File: src/rtl/scan_pq.sv
// Register-array priority queue: insert-side head tracking plus a sequential rescan after removal.
// Define SCAN_PQ_MAX_PRIORITY_EN to make the largest key the head (default: smallest key).
module scan_pq #(
  parameter int KW    = 8,
  parameter int VW    = 8,
  parameter int DEPTH = 16
) (
  input  logic             clk,
  input  logic             rst,
  input  logic [KW+VW-1:0] kvi,
  input  logic             enq,
  input  logic             deq,
  output logic [KW+VW-1:0] kvo,
  output logic             full,
  output logic             empty,
  output logic             busy
);

  localparam int W  = KW + VW;
  localparam int CW = $clog2(DEPTH + 1);
  localparam int IW = (DEPTH > 1) ? $clog2(DEPTH) : 1;
  localparam logic [CW-1:0] ONE = CW'(1);

  typedef enum logic {IDLE, SCAN} state_t;

  state_t          state, state_nxt;
  logic [W-1:0]    slot [DEPTH];
  logic [CW-1:0]   count;
  logic [IW-1:0]   head_idx, scan_i, best_idx, cand_idx, last_idx;
  logic [KW-1:0]   best_key;
  logic [W-1:0]    scan_word;
  logic            idle, acc_enq, acc_deq, acc_rep, scan_take, scan_done;

  function automatic logic better(input logic [KW-1:0] a, input logic [KW-1:0] b);
`ifdef SCAN_PQ_MAX_PRIORITY_EN
    return a > b;
`else
    return a < b;
`endif
  endfunction

  always_comb begin
    idle      = (state == IDLE);
    // enq+deq on an empty queue degrades to a plain enq
    acc_enq   = idle && enq && (!deq || empty) && !full;
    acc_deq   = idle && deq && !enq && !empty;
    acc_rep   = idle && enq && deq && !empty;
    last_idx  = IW'(count - ONE);
    scan_word = slot[scan_i];
    // strict compare keeps the lowest index among equal keys
    scan_take = (scan_i == '0) || better(scan_word[W-1:VW], best_key);
    cand_idx  = scan_take ? scan_i : best_idx;
    scan_done = (state == SCAN) && (CW'(scan_i) == (count - ONE));
    busy      = (state == SCAN);

    state_nxt = state;
    if (acc_rep || (acc_deq && count != ONE)) state_nxt = SCAN;
    if (scan_done)                            state_nxt = IDLE;
  end

  always_ff @(posedge clk) begin
    if (rst) state <= IDLE;
    else     state <= state_nxt;
  end

  // array contents need no reset
  always_ff @(posedge clk) begin
    if (!rst) begin
      if (acc_enq)      slot[IW'(count)] <= kvi;
      else if (acc_deq) slot[head_idx]   <= slot[last_idx];
      else if (acc_rep) slot[head_idx]   <= kvi;
    end
  end

  always_ff @(posedge clk) begin
    if (rst) begin
      count    <= '0;
      empty    <= 1'b1;
      full     <= 1'b0;
      kvo      <= '0;
      head_idx <= '0;
      scan_i   <= '0;
      best_idx <= '0;
      best_key <= '0;
    end else begin
      if (acc_enq) begin
        count <= count + ONE;
        full  <= ((count + ONE) == CW'(DEPTH));
        empty <= 1'b0;
        if (empty || better(kvi[W-1:VW], kvo[W-1:VW])) begin
          head_idx <= IW'(count);
          kvo      <= kvi;
        end
      end
      if (acc_deq) begin
        count  <= count - ONE;
        full   <= 1'b0;
        empty  <= (count == ONE);
        scan_i <= '0;
        if (count == ONE) begin
          kvo      <= '0;
          head_idx <= '0;
        end
      end
      if (acc_rep) scan_i <= '0;
      if (state == SCAN) begin
        scan_i   <= scan_i + 1'b1;
        best_idx <= cand_idx;
        best_key <= scan_take ? scan_word[W-1:VW] : best_key;
        if (scan_done) begin
          head_idx <= cand_idx;
          kvo      <= slot[cand_idx];
        end
      end
    end
  end

endmodule
File: config.mk
export PLATFORM = ihp-sg13g2
export DESIGN_NAME = scan_pq
export DESIGN_NICKNAME = d
export VERILOG_FILES = /design/src/rtl/scan_pq.sv
export SDC_FILE = /design/constraint.sdc
export NUM_CORES = 1
export LEC_CHECK = 0
export ABC_AREA = 1
export BUFFER_PORTS_ARGS = -buffer_cell sg13g2_buf_2
export CAP_MARGIN = 40
export CORE_MARGIN = 20
export CORE_UTILIZATION = 30
export DETAILED_ROUTE_END_ITERATION = 8
export MAX_ROUTING_LAYER = Metal4
export PLACE_DENSITY_LB_ADDON = 0.3
export SYNTH_ARGS = -nofsm -noshare
export SYNTH_HDL_FRONTEND = slang
export SYNTH_SLANG_ARGS = --single-unit
File: constraint.sdc
create_clock -name clk -period 4.5 [get_ports clk]
set_clock_uncertainty 0.05 [all_clocks]
set_input_delay 0.45 -clock clk [delete_from_list [all_inputs] [get_ports clk]]
set_output_delay 0.45 -clock clk [all_outputs]
set_load 0.01 [all_outputs]
==> summary.txt <==
total CTS buffers - 47
post-synthesis sequential area ratio - 43.0%
P_sw - 2.35 mW
leak pwr - 4860 nW
CTS tree - done
First-pass DRT Iterations - 6
internal power - 6.87 mW
setup bufs post-CTS - 0
Worst-Skew Late Latency - 0.29 ns
XOR/XNOR Fraction of Synth Area - 0.336%
Global Route Usage Sum - 11.9%
Fillers - 7,657
multiplexer area fraction after synthesis - 0%
Synth cell types - 32
Hold Crit Class - flop to flop
CP arrival - 4.00 ns
simple-gate share of the synthesized area - 30.5%
Least-Margin Pin Slew - 0.779 ns
WP data required - 4.61 ns
DRC viols - 0
floorplan row count - 89
DIE HEIGHT - 380 um
Final Wtd Congestion - 0.618
depth of the most critical reg-to-reg path - 30
via count - 18,200
count leader, synth - nand2_1
Post-CTS Hold Fix Bufs - 0
Max Cap Viol - 0
initial core utilization - 30.3%
FF+latch count, synth - 304
synth top area cells - dfrbpq_1, nand3_1, nand2_1
Cell Area, Synth - 0.0346 mm^2
ys flop type - dfrbpq_1
Clock Tree Root - buf_16
Max Slew Vio Count - 0
n_diodes - 0
DRT iter0 DRCs - 1,182
IO buf count - 38
Comb pwr share - 19.0%
cell count after placement - 2,862
core area - 0.114 mm^2
Clock Sinks - 304
Antenna Violating Nets Remaining - 0
Worst Path Max Fanout - 8
worst vdd rail ir drop - 16.6 mV
largest net degree at the start of global routing - 9
CP startpoint kind - flop
average size of a mapped cell - 13.9 um^2
largest family of logic cells by synthesized area - simple AND/OR/NAND/NOR gates
nets - 2,931
share of layout cells above drive strength 1 - 4.84%
H-tree levels - 3
DP Wirelength - 74.7 mm
Ys Warns - 1
CTS max path bufs - 3
total wire length - 96.5 mm
pwr dens - 241 mW/mm^2
hold depth - 2
clock share of power - 26.6%
Slew headroom - 68.9%
top cells by count, synth - nand2_1, nand3_1, o21ai_1, dfrbpq_1, nand2b_1
minimum clock period - 3.89 ns
unrepaired setup endpoints after global routing - false
Switching Share - 25.5%
well tap count - 0
setup tns final - 0 ns
part of the power in registers - 54.4%
die footprint - 0.144 mm^2
Mapped Cells - 2,483
DR WL/cell - 33.2 um
max-fanout violation count - 0
post-synth top area share - 43.0%
Synth area leader - dfrbpq_1
Ports - 39
number of antenna violations at the first check in global routing - 0
Layout area overhead - 10.7%
Max Clk Rate - 257 MHz
grt ovf - 0
Compound-Gate Fraction of Synth Area - 14.5%
Crit path top cell by count - nand2_2
status - complete, no violations
Die Wd - 380 um
endpoints failing hold - 0
critical path's slowest cell - nand2_1
non-filler cells, final - 2,911
Reg clk slew, reported paths - 0.03 ns
first-pass GRT wire length - 140 mm
Setup Viol. Count Final - 0
Vias/cell - 6.25
crit share post-route - 86.5%
PostCTS Resize Cnt - 0
vias in the first global route - 18,100
Crit Path Class - flop to flop
CP peak stage delay - 0.40 ns
crit end category - flop
[metrics by stage]
step           util, %  power [mW]  area (um^2)  hold slack [ns]  setup slack (ns)
3_3_place_gp      31.6        6.74        36100            0.229             0.685
3_5_place_dp      31.6        6.75        36100            0.231             0.725
6_report          33.6        9.22        38300            0.239             0.608
2_1_floorplan        -        6.21        36800            0.218              2.42
5_1_grt           33.6        9.61        38300            0.229             0.236
4_1_cts           33.6        9.20        38300            0.224             0.684
[sequential cells by signal, indices dropped and copies added (netlist names), 4 cells and up, named ones only]
signal,cells
scan_i,4
best_key,8
count,5
slot,256
head_idx,4
best_idx,4
kvo,16
[metal layers]
metal,global-route usage [%],routed length (um),up-vias
Metal4,0.237,4280,0
Metal2,18.1,42600,8501
Metal3,16.3,49700,576
Metal1,-,-,9121
Metal5,-,0,-
[cells in the final DEF, fill, tap and decap left out, drive strengths merged]
master	n
or2	1
a21oi	62
o21ai	333
nor2	51
a21o	2
nor2b	34
and2	1
nand2b	188
nor3	5
nand4	6
xor2	1
tiehi	304
nand2	520
nand3	447
nand3b	4
nor4	3
a22oi	124
buf	374
inv	135
xnor2	7
dfrbpq	304
a221oi	5
[logic make-up after synthesis]
family	count (synthesis)
AND/OR/NAND/NOR	1260
AO/OA/AOI/OAI	526
buffers and inverters	384
flip-flops	304
XOR/XNOR	8
other	1
[final timing paths]
| path | from | to | slack (ns) |
|---|---|---|---|
| max reg2reg | flop | kvo[2] | 0.61 |
| max | flop | kvo[2] | 0.61 |
| min reg2reg | slot[2][0] | slot[2][0] | 0.24 |
| min | slot[2][0] | slot[2][0] | 0.24 |
[worst max-delay path, delay by kind of cell, from the launching register on]
family	cells	cell delay, ns
DFF	1	0.35
buffers and inverters	7	1.36
and+or+nand+nor	22	1.95
AOI/OAI and AO/OA	1	0.06
[power by group through the flow]
stage                     Sequential, mW  Combinational, mW  Clock, mW
final                               5.01               1.75       2.45
after global routing                5.07               1.96       2.57
after CTS                           5.01               1.72       2.47
after detailed placement            5.04               1.71          0
after global placement              5.04               1.70          0
after floorplan                     4.83               1.38          0
[area by class of cell]
type / instances / area, um^2 / area share, %
Clock buffer: 49 / 2220 / 5.80
Inverter: 135 / 802 / 2.09
Multi-Input combinational cell: 1794 / 15700 / 41.0
Sequential cell: 304 / 14900 / 38.9
Tie cell: 304 / 2210 / 5.76
Timing Repair Buffer: 325 / 2480 / 6.48
Note: power is estimated with default switching activity, not from simulation.
